==> config.mk <==
export PLATFORM = ihp-sg13g2
export DESIGN_NAME = core_gated_pulse_gen
export DESIGN_NICKNAME = d
export VERILOG_FILES = /design/src/rtl/core_gated_pulse_gen.sv
export SDC_FILE = /design/constraint.sdc
export NUM_CORES = 1
export LEC_CHECK = 0
export BUFFER_PORTS_ARGS = -buffer_cell sg13g2_buf_2
export CORE_AREA = 22 22 191 194
export CTS_CLUSTER_DIAMETER = 150
export DETAILED_ROUTE_END_ITERATION = 16
export DIE_AREA = 0 0 213 216
export GPL_TIMING_DRIVEN = 0
export PLACE_DENSITY_LB_ADDON = 0.2
export SLEW_MARGIN = 20
export SYNTH_ARGS = -nofsm -noshare
export SYNTH_HDL_FRONTEND = slang
export SYNTH_SLANG_ARGS = --single-unit
==> constraint.sdc <==
create_clock -name clk -period 3.1 [get_ports clk]
set_clock_uncertainty 0.2 [all_clocks]
set_input_delay 0.62 -clock clk [delete_from_list [all_inputs] [get_ports clk]]
set_output_delay 0.62 -clock clk [all_outputs]
set_load 0.02 [all_outputs]
==> src/rtl/core_gated_pulse_gen.sv <==
// core_gated_pulse_gen
//   Emits exactly N single-cycle pulses spread evenly over a gate of G clock
//   cycles, using a Bresenham accumulator for spacing. N is clamped to G.
// Ports:
//   clk         system clock, posedge
//   rst_n       asynchronous active-low reset
//   start_i     1-cycle request, sampled only when idle
//   abort_i     synchronous abort of a running gate
//   cnt_in_i    requested pulse count N
//   gate_len_i  gate length G in clk cycles
//   out_o       registered pulse output, 1 cycle high per pulse
//   busy_o      high while the gate runs
//   done_o      1-cycle strobe at normal gate end
//   emitted_o   pulses emitted in the current/last gate
module core_gated_pulse_gen #(
    parameter int unsigned W_CTR  = 8,
    parameter int unsigned W_GATE = 16
) (
    input  logic              clk,
    input  logic              rst_n,
    input  logic              start_i,
    input  logic              abort_i,
    input  logic [W_CTR-1:0]  cnt_in_i,
    input  logic [W_GATE-1:0] gate_len_i,
    output logic              out_o,
    output logic              busy_o,
    output logic              done_o,
    output logic [W_CTR-1:0]  emitted_o
);

    localparam int unsigned W_MAX = (W_CTR > W_GATE) ? W_CTR : W_GATE;
    // One extra bit: acc < G and N <= G, so acc + N < 2*G always fits.
    localparam int unsigned W_ACC = W_MAX + 1;

    typedef enum logic [1:0] {
        S_IDLE = 2'd0,
        S_RUN  = 2'd1,
        S_FIN  = 2'd2
    } state_e;

    state_e              state_q, state_d;
    logic [W_CTR-1:0]    n_q, n_d;
    logic [W_GATE-1:0]   g_q, g_d;
    logic [W_ACC-1:0]    acc_q, acc_d;
    logic [W_GATE-1:0]   step_q, step_d;
    logic                out_q, out_d;
    logic                busy_q, busy_d;
    logic                done_q, done_d;
    logic [W_CTR-1:0]    emitted_q, emitted_d;

    logic [W_CTR-1:0]    n_start;
    logic [W_ACC-1:0]    acc_sum;
    logic [W_ACC-1:0]    first_sum;

    // Clamped request count, evaluated against the live inputs at start.
    always_comb begin
        if (W_MAX'(cnt_in_i) > W_MAX'(gate_len_i)) begin
            n_start = W_CTR'(gate_len_i);
        end else begin
            n_start = cnt_in_i;
        end
    end

    assign acc_sum   = acc_q + W_ACC'(n_q);
    assign first_sum = W_ACC'(n_start);

    // Next-state and output logic. Step 1 is evaluated on the accepting
    // edge so its pulse appears in the first busy cycle.
    always_comb begin
        state_d   = state_q;
        n_d       = n_q;
        g_d       = g_q;
        acc_d     = acc_q;
        step_d    = step_q;
        out_d     = 1'b0;
        busy_d    = busy_q;
        done_d    = 1'b0;
        emitted_d = emitted_q;

        case (state_q)
            S_IDLE: begin
                if (start_i) begin
                    n_d       = n_start;
                    g_d       = gate_len_i;
                    acc_d     = '0;
                    step_d    = '0;
                    emitted_d = '0;
                    if (gate_len_i == '0) begin
                        state_d = S_FIN;
                        done_d  = 1'b1;
                        busy_d  = 1'b0;
                    end else begin
                        state_d = S_RUN;
                        busy_d  = 1'b1;
                        step_d  = W_GATE'(1);
                        if (first_sum >= W_ACC'(gate_len_i)) begin
                            acc_d     = first_sum - W_ACC'(gate_len_i);
                            out_d     = 1'b1;
                            emitted_d = W_CTR'(1);
                        end else begin
                            acc_d = first_sum;
                        end
                    end
                end
            end

            S_RUN: begin
                if (abort_i) begin
                    state_d = S_IDLE;
                    busy_d  = 1'b0;
                end else if (step_q == g_q) begin
                    state_d = S_FIN;
                    busy_d  = 1'b0;
                    done_d  = 1'b1;
                end else begin
                    step_d = step_q + W_GATE'(1);
                    if (acc_sum >= W_ACC'(g_q)) begin
                        acc_d     = acc_sum - W_ACC'(g_q);
                        out_d     = 1'b1;
                        emitted_d = emitted_q + W_CTR'(1);
                    end else begin
                        acc_d = acc_sum;
                    end
                end
            end

            S_FIN: begin
                state_d = S_IDLE;
            end

            default: begin
                state_d = S_IDLE;
                busy_d  = 1'b0;
            end
        endcase
    end

    // State and output registers.
    always_ff @(posedge clk or negedge rst_n) begin
        if (!rst_n) begin
            state_q   <= S_IDLE;
            n_q       <= '0;
            g_q       <= '0;
            acc_q     <= '0;
            step_q    <= '0;
            out_q     <= 1'b0;
            busy_q    <= 1'b0;
            done_q    <= 1'b0;
            emitted_q <= '0;
        end else begin
            state_q   <= state_d;
            n_q       <= n_d;
            g_q       <= g_d;
            acc_q     <= acc_d;
            step_q    <= step_d;
            out_q     <= out_d;
            busy_q    <= busy_d;
            done_q    <= done_d;
            emitted_q <= emitted_d;
        end
    end

    assign out_o     = out_q;
    assign busy_o    = busy_q;
    assign done_o    = done_q;
    assign emitted_o = emitted_q;

endmodule

* Word-level counts from Yosys, hierarchy flattened
Index checks and enable logic that the tools add are counted. Widths: inputs -> output; s select.
Operators by class: add/sub/neg operators 5, order comparisons 3, equality and inequality tests 8, multiplexer cells 42, bitwise operators 1, reductions and logical operators 8
Operators with widths (number):
- $mux 17 | 6
- $mux 16 | 3
- $mux 8 | 5
- $pmux 17 s2 | 1
- $pmux 16 s2 | 1
- $add 17x8->17 | 1
- $ge 17x16->1 | 1
- $mux 1 | 17
- $sub 17x16->17 | 1
- $sub 8x16->17 | 1
- $add 16x1->16 const B | 1
- $eq 16x16->1 | 1
- $ge 8x16->1 | 1
- $gt 8x16->1 | 1
- $logic_not 16->1 | 1
- $pmux 8 s2 | 1
- $add 8x1->8 const B | 1
- $mux 2 | 4
- $ne 2x2->1 const B | 4
- $reduce_and 5->1 | 1
- $pmux 1 s2 | 2
- $pmux 2 s2 | 1
- $reduce_and 2->1 | 2
- $reduce_and 4->1 | 1
- other kinds (8) | 8
Storage, ports and cells: flip-flop bits (word level) 70, input bits 28, output and inout bits 11, word-level logic and storage cells 76

* Logic depth before layout (Yosys ltp)
Gate-level depths: netlist (run 1).
depth after elaboration 7, gate-level depth with buffers 22, gate-level depth less buffers 14

* Least setup slack after synthesis (run 1)
OpenSTA, ideal clock, no wires.
kind flip-flop to flip-flop, from register acc_q[3], to register emitted_q[7] (netlist: emitted_o[7]), library setup time 125 ps, data arrival time 2582 ps, slack 193 ps, cell stages (with the launch flop) 22, path buffers 7, period minus slack after synthesis 2907 ps, cell sequence dfrbpq_1 -> buf_8 -> inv_2 -> a221oi_1 -> buf_2 -> a21oi_2 -> a221oi_1 -> buf_4 -> and4_1 -> buf_8 -> and3_2 -> buf_8 -> o21ai_1 -> mux2_1 -> buf_4 -> o21ai_1 -> nand4_1 -> buf_4 -> nor4_2 -> nand4_1 -> or3_1 -> a21oi_2
On the way: word-level cells in the longest chain between the ends 4
RTL lines:
- start, declared | RTL line 44 | logic [W_ACC-1:0] acc_q, acc_d;
- start signal, assigned | RTL line 144 | acc_q <= '0;
- start signal, assigned | RTL line 154 | acc_q <= acc_d;
- $add 17x8->17 | RTL line 64 | assign acc_sum = acc_q + W_ACC'(n_q);
- $ge 17x16->1 | RTL line 117 | if (acc_sum >= W_ACC'(g_q)) begin
- $ne 2x2->1 (no source line)
- $reduce_and 5->1 (no source line)
- end signal, assigned | RTL line 159 | emitted_q <= emitted_d;
- end, declared | RTL line 49 | logic [W_CTR-1:0] emitted_q, emitted_d;
No other way between the ends. A chain may end at the register's enable or synchronous reset.

* Final worst setup path (run 1)
from register acc_q[0], to register acc_q[12]
On the way: word-level cells in the longest chain between the ends 6, elaborated cells on any way between the ends 7
RTL lines:
- $add 17x8->17 * | RTL line 64
- $sub 17x16->17 / $ge 17x16->1 (equally long branches) | RTL line 118, 117
- $mux 17 * | RTL line 117
- $mux 17 * | RTL line 111 | end else if (step_q == g_q) begin
- $mux 17 * | RTL line 108 | if (abort_i) begin
- $pmux 17 s2 * | RTL line 80 | case (state_q)
Mark *: on every way between the ends. The rest lies on a longest branch, timed or not. The select of a mux whose other input is x is not followed.

==> impl_metrics.json, run 1 <==
{
  "wirelength_um": 29100,
  "cts.sinks": 70,
  "place_ws_ns": -1.06,
  "die_h_um": 216,
  "p_leak_nw": 1010,
  "required_ns": 3.08,
  "post-dp-hpwl_um": 22100,
  "crit_type": "register to register",
  "syn_area_mm2": 0.0112,
  "hold_viol_final": 0,
  "synth_cells": 838,
  "cts_tree": "built",
  "drtAntennaViolNets": 0,
  "fin_crit_sh": 1.04,
  "vias": 6551,
  "setup_viol": 23,
  "utilization": 0.470,
  "htree_levels": 4,
  "rsz0062_at_grt": "yes",
  "end_kind": "register",
  "dieArea_mm2": 0.0460,
  "clkTransAtPathRegs_ns": 0.03,
  "syn_area_per_cell_um2": 13.3,
  "holdWs_ns": 0.111,
  "r2r_setup_slack_ns": -0.13,
  "drt_iter0_drc": 438,
  "detail_route.wl_per_cell_um": 29.0,
  "fp.dieW_um": 213,
  "antenna_found_initial": 0,
  "fin_ws_ns": -0.131,
  "synth_warnings": 1,
  "grt_max_degree": 17,
  "drive_gt1_frac": 0.139,
  "syn_nets": 866,
  "grt_pass1_vias": 6342,
  "violations": "fanout limit, setup timing",
  "clk_latency_ns": 0.30,
  "ys_seq_elements": 70,
  "gp_congestion": 0.495,
  "maxCapViolations": 0,
  "io_buffers": 35,
  "grt_pass1_wl_um": 43900,
  "ys_types": 34,
  "antennaDiodeCount": 0,
  "taps": 0,
  "max_freq_ghz": 0.310,
  "route.detailed.drc": 0,
  "num_rows": 45,
  "tightest_slew_ns": 0.423,
  "setup_tns_ns": -1.65,
  "clockBufferDepth": 2,
  "drv_fanout": 1,
  "totalPowerFinal_mw": 4.95,
  "finalMaxSlewViolations": 0,
  "hp-class": "register to register",
  "p_per_area_mw_per_mm2": 368,
  "gr-total-overflow": 0,
  "start_util": 0.390,
  "cp_max_fo": 8,
  "status": "finished, violations left",
  "drt-vias-per-instance": 6.54,
  "slew_headroom": 0.831,
  "grt.total_usage": 0.0844,
  "seq_area_frac_synth": 0.307,
  "core_area_mm2": 0.0287,
  "cts_hold_buf": 0,
  "worst_ep_arrival_time_ns": 3.21,
  "cts_inserted_buffers": 17,
  "irDropWorstVdd_uv": 15900,
  "area_growth_pct": 20.4,
  "fin_nets": 1021,
  "ios": 39,
  "dr.pass1.iters": 4,
  "fin_crit_ns": 3.23,
  "cts_root_buf": "buf_8",
  "fill_cells": 1819,
  "crit_path_start_kind": "register"
}
## worst paths after layout
check                           cells past startpoint       start        end
worst min-delay path                                1  state_q[0]     busy_o
max in group asynchronous                           4       rst_n   acc_q[4]
min in group asynchronous                           2       rst_n  acc_q[16]
worst max register to register                     19    acc_q[0]  acc_q[12]
worst max-delay path                               19    acc_q[0]  acc_q[12]
worst min register to register                      1  state_q[0]     busy_o
## state kept, by name, indices dropped and copies added, names as in the netlist
name	flops
state_q	2
out_o	1
acc_q	17
done_o	1
emitted_o	8
n_q	8
g_q	16
step_q	16
busy_o	1
## critical path, cell delays in order, from the launching register on
cell	delay [ns]
dfrbpq_1	0.20
buf_4	0.11
buf_4	0.11
nand3_1	0.09
a221oi_1	0.30
or2_1	0.18
xnor2_1	0.17
nand2_1	0.07
a21oi_1	0.13
o21ai_1	0.19
nand4_1	0.19
buf_4	0.14
buf_8	0.08
nand4_1	0.04
nand4_1	0.13
buf_4	0.13
or3_2	0.24
nor4_2	0.19
mux2_1	0.20
nand3_1	0.03
## Yosys cell counts (all sizes together)
library cell  instances  area share
buf                  87       0.076
nand2                84       0.055
o21ai                75       0.061
dfrbpq               70        0.31
nor2                 69       0.045
xnor2                60       0.078
a21oi                50       0.042
nand3                39       0.032
inv                  36       0.018
xor2                 28       0.036
nand4                25       0.024
a221oi               24       0.031
nor3                 24       0.020
and2                 22       0.018
mux2                 21       0.034
nor4                 21       0.021
nor2b                20       0.016
a22oi                19       0.018
a21o                 12       0.014
and3                 12       0.014
or2                  11      0.0089
nand2b                9      0.0073
and4                  7      0.0091
or3                   6      0.0068
nand3b                4      0.0045
or4                   3      0.0039
## through the flow
stage / instances / cell area, um^2
4_1_cts: 988 / 13300
6_report: 1001 / 13500
3_3_place_gp: 873 / 11500
5_1_grt: 1001 / 13500
3_5_place_dp: 922 / 11900
2_1_floorplan: 838 / 11200
## layout by cell type, fill, tap and decap left out, types with 3 or more instances in the layout
| master | instances |
|---|---|
| a21o_1 | 12 |
| a21oi_1 | 44 |
| a21oi_2 | 6 |
| a221oi_1 | 24 |
| a22oi_1 | 19 |
| and2_1 | 21 |
| and3_1 | 11 |
| and4_1 | 7 |
| buf_1 | 141 |
| buf_16 | 18 |
| buf_2 | 49 |
| buf_4 | 13 |
| buf_8 | 19 |
| dfrbpq_1 | 64 |
| dfrbpq_2 | 6 |
| inv_1 | 42 |
| mux2_1 | 20 |
| nand2_1 | 76 |
| nand2_2 | 8 |
| nand2b_1 | 9 |
| nand3_1 | 39 |
| nand3b_1 | 4 |
| nand4_1 | 25 |
| nor2_1 | 66 |
| nor2_2 | 3 |
| nor2b_1 | 19 |
| nor3_1 | 23 |
| nor4_1 | 14 |
| nor4_2 | 7 |
| o21ai_1 | 75 |
| or2_1 | 11 |
| or3_1 | 5 |
| or4_1 | 3 |
| xnor2_1 | 60 |
| xor2_1 | 28 |
## timing repair
| action | in CTS | in global routing |
|---|---|---|
| endpoints found under the setup margin | 26 | 26 |
| gates resized for setup | 55 | 22 |
| setup buffers | 46 | 15 |
| pin swaps | 18 | 22 |
## layout make-up
class                   count  area (um^2)  share of cell area
plain buffers              80          771              0.0573
clock buffers              17          749              0.0557
clock inverters            10         54.4             0.00404
inverters                  36          210              0.0156
multi-input cells         645         6830               0.508
flip-flops and latches     70         3440               0.256
repair buffers            143         1400               0.104
## layer usage
metal	share of wire	GRT usage	vias up	wire length (um)
Metal1	-	-	3275	-
Metal2	0.49	0.210	3012	14200
Metal3	0.44	0.132	262	12900
Metal4	0.067	0.00361	2	1950
Metal5	0	0	-	0
## power by group
| group | internal, mW | switching [mW] | total [mW] |
|---|---|---|---|
| logic | 0.996 | 1.36 | 2.35 |
| clock network | 0.781 | 0.345 | 1.13 |
| registers | 1.42 | 0.0510 | 1.47 |
## cells by family after synthesis
logic type,synth area share
AND/OR/NAND/NOR,0.285
AO/OA/AOI/OAI,0.166
buffers and inverters,0.0939
XOR/XNOR,0.114
flip-flops,0.307
multiplexers,0.0341
Power figures use the tool's default switching activity.
==> inputs of run 2 (changes only) <==
--- a/config.mk
+++ b/config.mk
@@ -12,6 +12,7 @@
 export DIE_AREA = 0 0 213 216
 export GPL_TIMING_DRIVEN = 0
 export PLACE_DENSITY_LB_ADDON = 0.2
+export SKIP_CTS_REPAIR_TIMING = 1
 export SLEW_MARGIN = 20
 export SYNTH_ARGS = -nofsm -noshare
 export SYNTH_HDL_FRONTEND = slang
==> run 2 against run 1 <==
Net effect: the run still ends with fanout limit, setup timing unresolved; setup slack worse by 0.016 ns; count of clock-buffer cells in the layout unchanged; global-route usage decreased by 0.30 points; cell count about the same; non-clock buffer count increased by 1; power about the same; sequential power about the same; critical path depth is 7 higher; first-iteration DRC count rose by 9.8%; final area hardly changed; sequential share of layout area is essentially flat; largest cell class unchanged.
==> impl_metrics.json, run 2 (synthesis results as in run 1) <==
{
  "violations": "fanout limit, setup timing",
  "required_ns": 3.07,
  "grt_pass1_wl_um": 42300,
  "cts_inserted_buffers": 17,
  "clkTransAtPathRegs_ns": 0.03,
  "crit_path_start_kind": "register",
  "final_cell_mix": "138 x buf_1, 75 x o21ai_1, 72 x nand2_1",
  "dieArea_mm2": 0.0460,
  "irDropWorstVdd_uv": 19300,
  "wl_metal4_um": 1560,
  "dr.pass1.iters": 4,
  "antenna_found_initial": 0,
  "p_leak_nw": 1010,
  "ios": 39,
  "layout_commonest_cell": "buf_1",
  "finalMaxSlewViolations": 0,
  "hp-class": "register to register",
  "switching_share": 0.353,
  "setup_tns_ns": -1.46,
  "rr_endpoint": "emitted_o[6]",
  "slew_headroom": 0.822,
  "end_kind": "register",
  "largest_reg_flops": 17,
  "cp_max_fo": 7,
  "utilization": 0.470,
  "antennaDiodeCount": 0,
  "area_growth_pct": 20.3,
  "hold_end": "busy_o",
  "p_int_mw": 3.21,
  "cts.sinks": 70,
  "hold_viol_final": 0,
  "min_from": "state_q[0]",
  "p_per_area_mw_per_mm2": 368,
  "gp_congestion": 0.495,
  "fin_area_mm2": 0.0135,
  "gr-total-overflow": 0,
  "fin_crit_sh": 1.05,
  "drive_gt1_frac": 0.146,
  "drtAntennaViolNets": 0,
  "post_dp_cell_area_mm2": 0.0119,
  "p_seq_frac": 0.296,
  "taps": 0,
  "critPathMaxStageDelay_ns": 0.19,
  "fp.dieW_um": 213,
  "worst_ep_arrival_time_ns": 3.22,
  "tightest_slew_ns": 0.446,
  "crit_type": "register to register",
  "clockBufferDepth": 2,
  "fin_ws_ns": -0.147,
  "htree_levels": 4,
  "r2r_start": "acc_q[3]",
  "num_rows": 45,
  "crit_slowest_cell": "dfrbpq_1",
  "fin_nets": 1022,
  "fin_crit_ns": 3.25,
  "p_clk_frac": 0.227,
  "drt-vias-per-instance": 6.51,
  "die_h_um": 216,
  "start_util": 0.390,
  "startpoint": "acc_q[3]",
  "setup_viol": 20,
  "route.detailed.drc": 0,
  "io_buffers": 35,
  "cts_root_buf": "buf_8",
  "holdPathStages": 1,
  "switchingPower_mw": 1.75,
  "status": "finished, violations left",
  "post-dp-hpwl_um": 22100,
  "drv_fanout": 1,
  "drt_iter0_drc": 481,
  "wirelength_um": 28700,
  "grt.total_usage": 0.0814,
  "combPwrFrac": 0.476,
  "cts_tree": "built",
  "holdWs_ns": 0.110,
  "wl_metal3_um": 12800,
  "r2r_setup_slack_ns": -0.15,
  "maxCapViolations": 0,
  "r2r_cells": 26,
  "grt_max_degree": 17,
  "drt-metal2-wl_um": 14300,
  "detail_route.wl_per_cell_um": 28.6,
  "max_freq_ghz": 0.308,
  "grt_pass1_vias": 6122,
  "top_regs": "acc_q: 17 flops, g_q: 16 flops, step_q: 16 flops",
  "rsz0062_at_grt": "yes",
  "clk_latency_ns": 0.30,
  "core_area_mm2": 0.0287,
  "vias": 6528,
  "regMostFlops": "acc_q"
}
==> run 2: cell types whose count changed in the layout (fill, tap and decap cells not counted), sizes merged <==
cell	previous run	this run
buf	240	241
==> run 2: final cells by class <==
type                    count  area (um^2)
inverters                  36          207
clock inverters            10         54.4
repair buffers            142         1340
flip-flops and latches     70         3430
multi-input cells         645         6870
fillers                  1819        15200
clock buffers              17          749
plain buffers              82          795
==> run 2: per-layer routing <==
layer   track usage  vias to the layer above  share of wire
Metal1            -                     3271              -
Metal3        0.131                      221           0.45
Metal2        0.200                     3034           0.50
Metal5            0                        -        0.00010
Metal4      0.00247                        2          0.054
==> run 2: worst max-delay path by stage <==
stage / endpoint / cells past startpoint / slack (ns)
finish: emitted_o[6] / 26 / -0.15
global route: emitted_o[6] / 26 / -0.36
CTS: emitted_o[1] / 25 / -1.09
detailed placement: emitted_o[1] / 25 / -1.06
global placement: emitted_o[7] / 21 / -0.30
floorplan: emitted_o[7] / 21 / 0.19
==> run 2: power groups by stage <==
stage / clock network (mW) / registers, mW / logic [mW]
after global placement: 0 / 1.48 / 1.99
after global routing: 1.18 / 1.48 / 2.57
after CTS: 1.14 / 1.47 / 2.06
after floorplan: 0 / 1.47 / 1.56
final: 1.13 / 1.47 / 2.36
after detailed placement: 0 / 1.48 / 2.05
==> run 2: metrics by stage <==
stage	worst slack [ns]	std cells	total power, mW
3_3_place_gp	-0.300	873	3.46
3_5_place_dp	-1.06	922	3.53
2_1_floorplan	0.193	838	3.03
6_report	-0.147	1002	4.96
5_1_grt	-0.357	1002	5.24
4_1_cts	-1.09	949	4.67
==> run 2: critical path, delay by kind of cell (launching register included) <==
kind | cells | cell delay [ns]
and+or+nand+nor | 7 | 0.64
xor gates and xnor gates | 2 | 0.20
AOI/OAI and AO/OA | 5 | 0.57
DFF | 1 | 0.19
buffers and inverters | 12 | 1.32
==> inputs of run 3 (changes only) <==
==> constraint.sdc (replaced) <==
create_clock -name clk -period 3.1 [get_ports clk]
set_clock_uncertainty 0.2 [all_clocks]
set_input_delay 0.155 -clock clk [delete_from_list [all_inputs] [get_ports clk]]
set_output_delay 0.155 -clock clk [all_outputs]
set_load 0.02 [all_outputs]
==> run 3 against run 2 <==
Net effect: the run still ends with fanout limit, setup timing unresolved; sequential share of layout area shrank 0.75 points; count of clock-buffer cells in the layout is the same; combinational power is essentially flat; maximum frequency grew 0.12%; register-to-register slack is essentially flat; critical endpoint unchanged; largest power group unchanged; highest routed layer is now Metal4.
==> impl_metrics.json, run 3 (synthesis results as in run 1) <==
{
  "cts_root_buf": "buf_8",
  "clockBufferDepth": 2,
  "rsz0062_at_grt": "yes",
  "fin_crit_sh": 1.05,
  "wl_metal4_um": 1590,
  "drv_fanout": 1,
  "final_cell_mix": "138 x buf_1, 75 x o21ai_1, 72 x nand2_1",
  "clkTransAtPathRegs_ns": 0.03,
  "cts.sinks": 70,
  "hold_viol_final": 0,
  "start_util": 0.390,
  "wl_metal3_um": 12900,
  "fin_nets": 1047,
  "switchingPower_mw": 1.75,
  "status": "finished, violations left",
  "cts_tree": "built",
  "grt_pass1_wl_um": 42300,
  "clk_latency_ns": 0.30,
  "max_freq_ghz": 0.308,
  "htree_levels": 4,
  "gr-total-overflow": 0,
  "final_cells": 1027,
  "crit_slowest_cell": "dfrbpq_1",
  "r2r_setup_slack_ns": -0.14,
  "drive_gt1_frac": 0.142,
  "fin_crit_ns": 3.24,
  "slew_headroom": 0.838,
  "worst_ep_arrival_time_ns": 3.22,
  "die_h_um": 216,
  "holdWs_ns": 0.0275,
  "fin_ws_ns": -0.143,
  "cts_inserted_buffers": 17,
  "core_area_mm2": 0.0287,
  "p_clk_frac": 0.226,
  "crit_path_start_kind": "register",
  "p_leak_nw": 997,
  "utilization": 0.484,
  "cpMostUsedCell": "buf_2",
  "p_per_area_mw_per_mm2": 359,
  "setup_tns_ns": -1.41,
  "grt.total_usage": 0.0814,
  "gp_congestion": 0.495,
  "drt-vias-per-instance": 6.43,
  "dp_cells": 922,
  "antennaDiodeCount": 0,
  "fp.dieW_um": 213,
  "hp-class": "input port to register",
  "layout_commonest_cell": "buf_1",
  "dieArea_mm2": 0.0460,
  "largest_reg_flops": 17,
  "drt-metal2-wl_um": 14500,
  "regMostFlops": "acc_q",
  "tightest_slew_ns": 0.405,
  "p_seq_frac": 0.295,
  "vias": 6602,
  "route.detailed.drc": 0,
  "end_kind": "register",
  "num_rows": 45,
  "critPathMaxStageDelay_ns": 0.19,
  "p_int_mw": 3.22,
  "switching_share": 0.352,
  "top_regs": "acc_q: 17 flops, g_q: 16 flops, step_q: 16 flops",
  "wirelength_um": 28900,
  "required_ns": 3.07,
  "violations": "fanout limit, setup timing",
  "drtAntennaViolNets": 0,
  "finalMaxSlewViolations": 0,
  "grt_pass1_vias": 6122,
  "area_growth_pct": 24.0,
  "cp_max_fo": 7,
  "ios": 39,
  "dr.pass1.iters": 4,
  "detail_route.wl_per_cell_um": 28.2,
  "combPwrFrac": 0.479,
  "taps": 0,
  "maxCapViolations": 0,
  "crit_type": "register to register",
  "setup_viol": 20,
  "io_buffers": 35,
  "grt_max_degree": 17,
  "drt_iter0_drc": 445,
  "antenna_found_initial": 0,
  "irDropWorstVdd_uv": 19300,
  "post-dp-hpwl_um": 22100
}
run 3: power by group through the flow:
stage	sequential (mW)	clock [mW]	combinational (mW)
finish	1.47	1.12	2.38
global route	1.48	1.18	2.59
CTS	1.47	1.14	2.06
detailed placement	1.48	0	2.05
global placement	1.48	0	1.99
floorplan	1.47	0	1.56
run 3: metrics by stage:
step	worst slack (ns)	cell area, um^2	power, mW
2_1_floorplan	0.193	11200	3.03
3_3_place_gp	-0.300	11500	3.46
3_5_place_dp	-1.06	11900	3.53
4_1_cts	-1.09	12700	4.67
5_1_grt	-0.355	13900	5.26
6_report	-0.143	13900	4.98
run 3: layout make-up:
class	instances	area (um^2)
fill	1784	14800
multi-input combinational	645	6870
sequential	70	3430
timing repair buffer	167	1750
buffer	82	795
clock buffer	17	749
inverter	36	207
clock inverter	10	54.4
run 3: worst max-delay path: cells and delay by family, from the launching register on:
family / cells / cell delay (ns)
compound gates: 4 / 0.53
xor+xnor: 2 / 0.20
buf+inv: 13 / 1.36
flops: 1 / 0.19
simple gates: 7 / 0.64
run 3: path summary, 6_finish.rpt:
path / cells after the start / endpoint / from
setup reg to reg: 26 / emitted_o[6] / acc_q[3]
hold / removal: 4 / busy_o / start_i
setup / recovery: 26 / emitted_o[6] / acc_q[3]
hold reg to reg: 1 / busy_o / state_q[0]
max in group asynchronous: 4 / acc_q[4] / rst_n
min in group asynchronous: 2 / acc_q[16] / rst_n
run 3: metal layers:
metal | part of all wire | GRT usage | vias up
Metal5 | 0 | 0 | -
Metal4 | 0.055 | 0.00247 | 0
Metal3 | 0.45 | 0.131 | 211
Metal2 | 0.50 | 0.200 | 3065
Metal1 | - | - | 3326
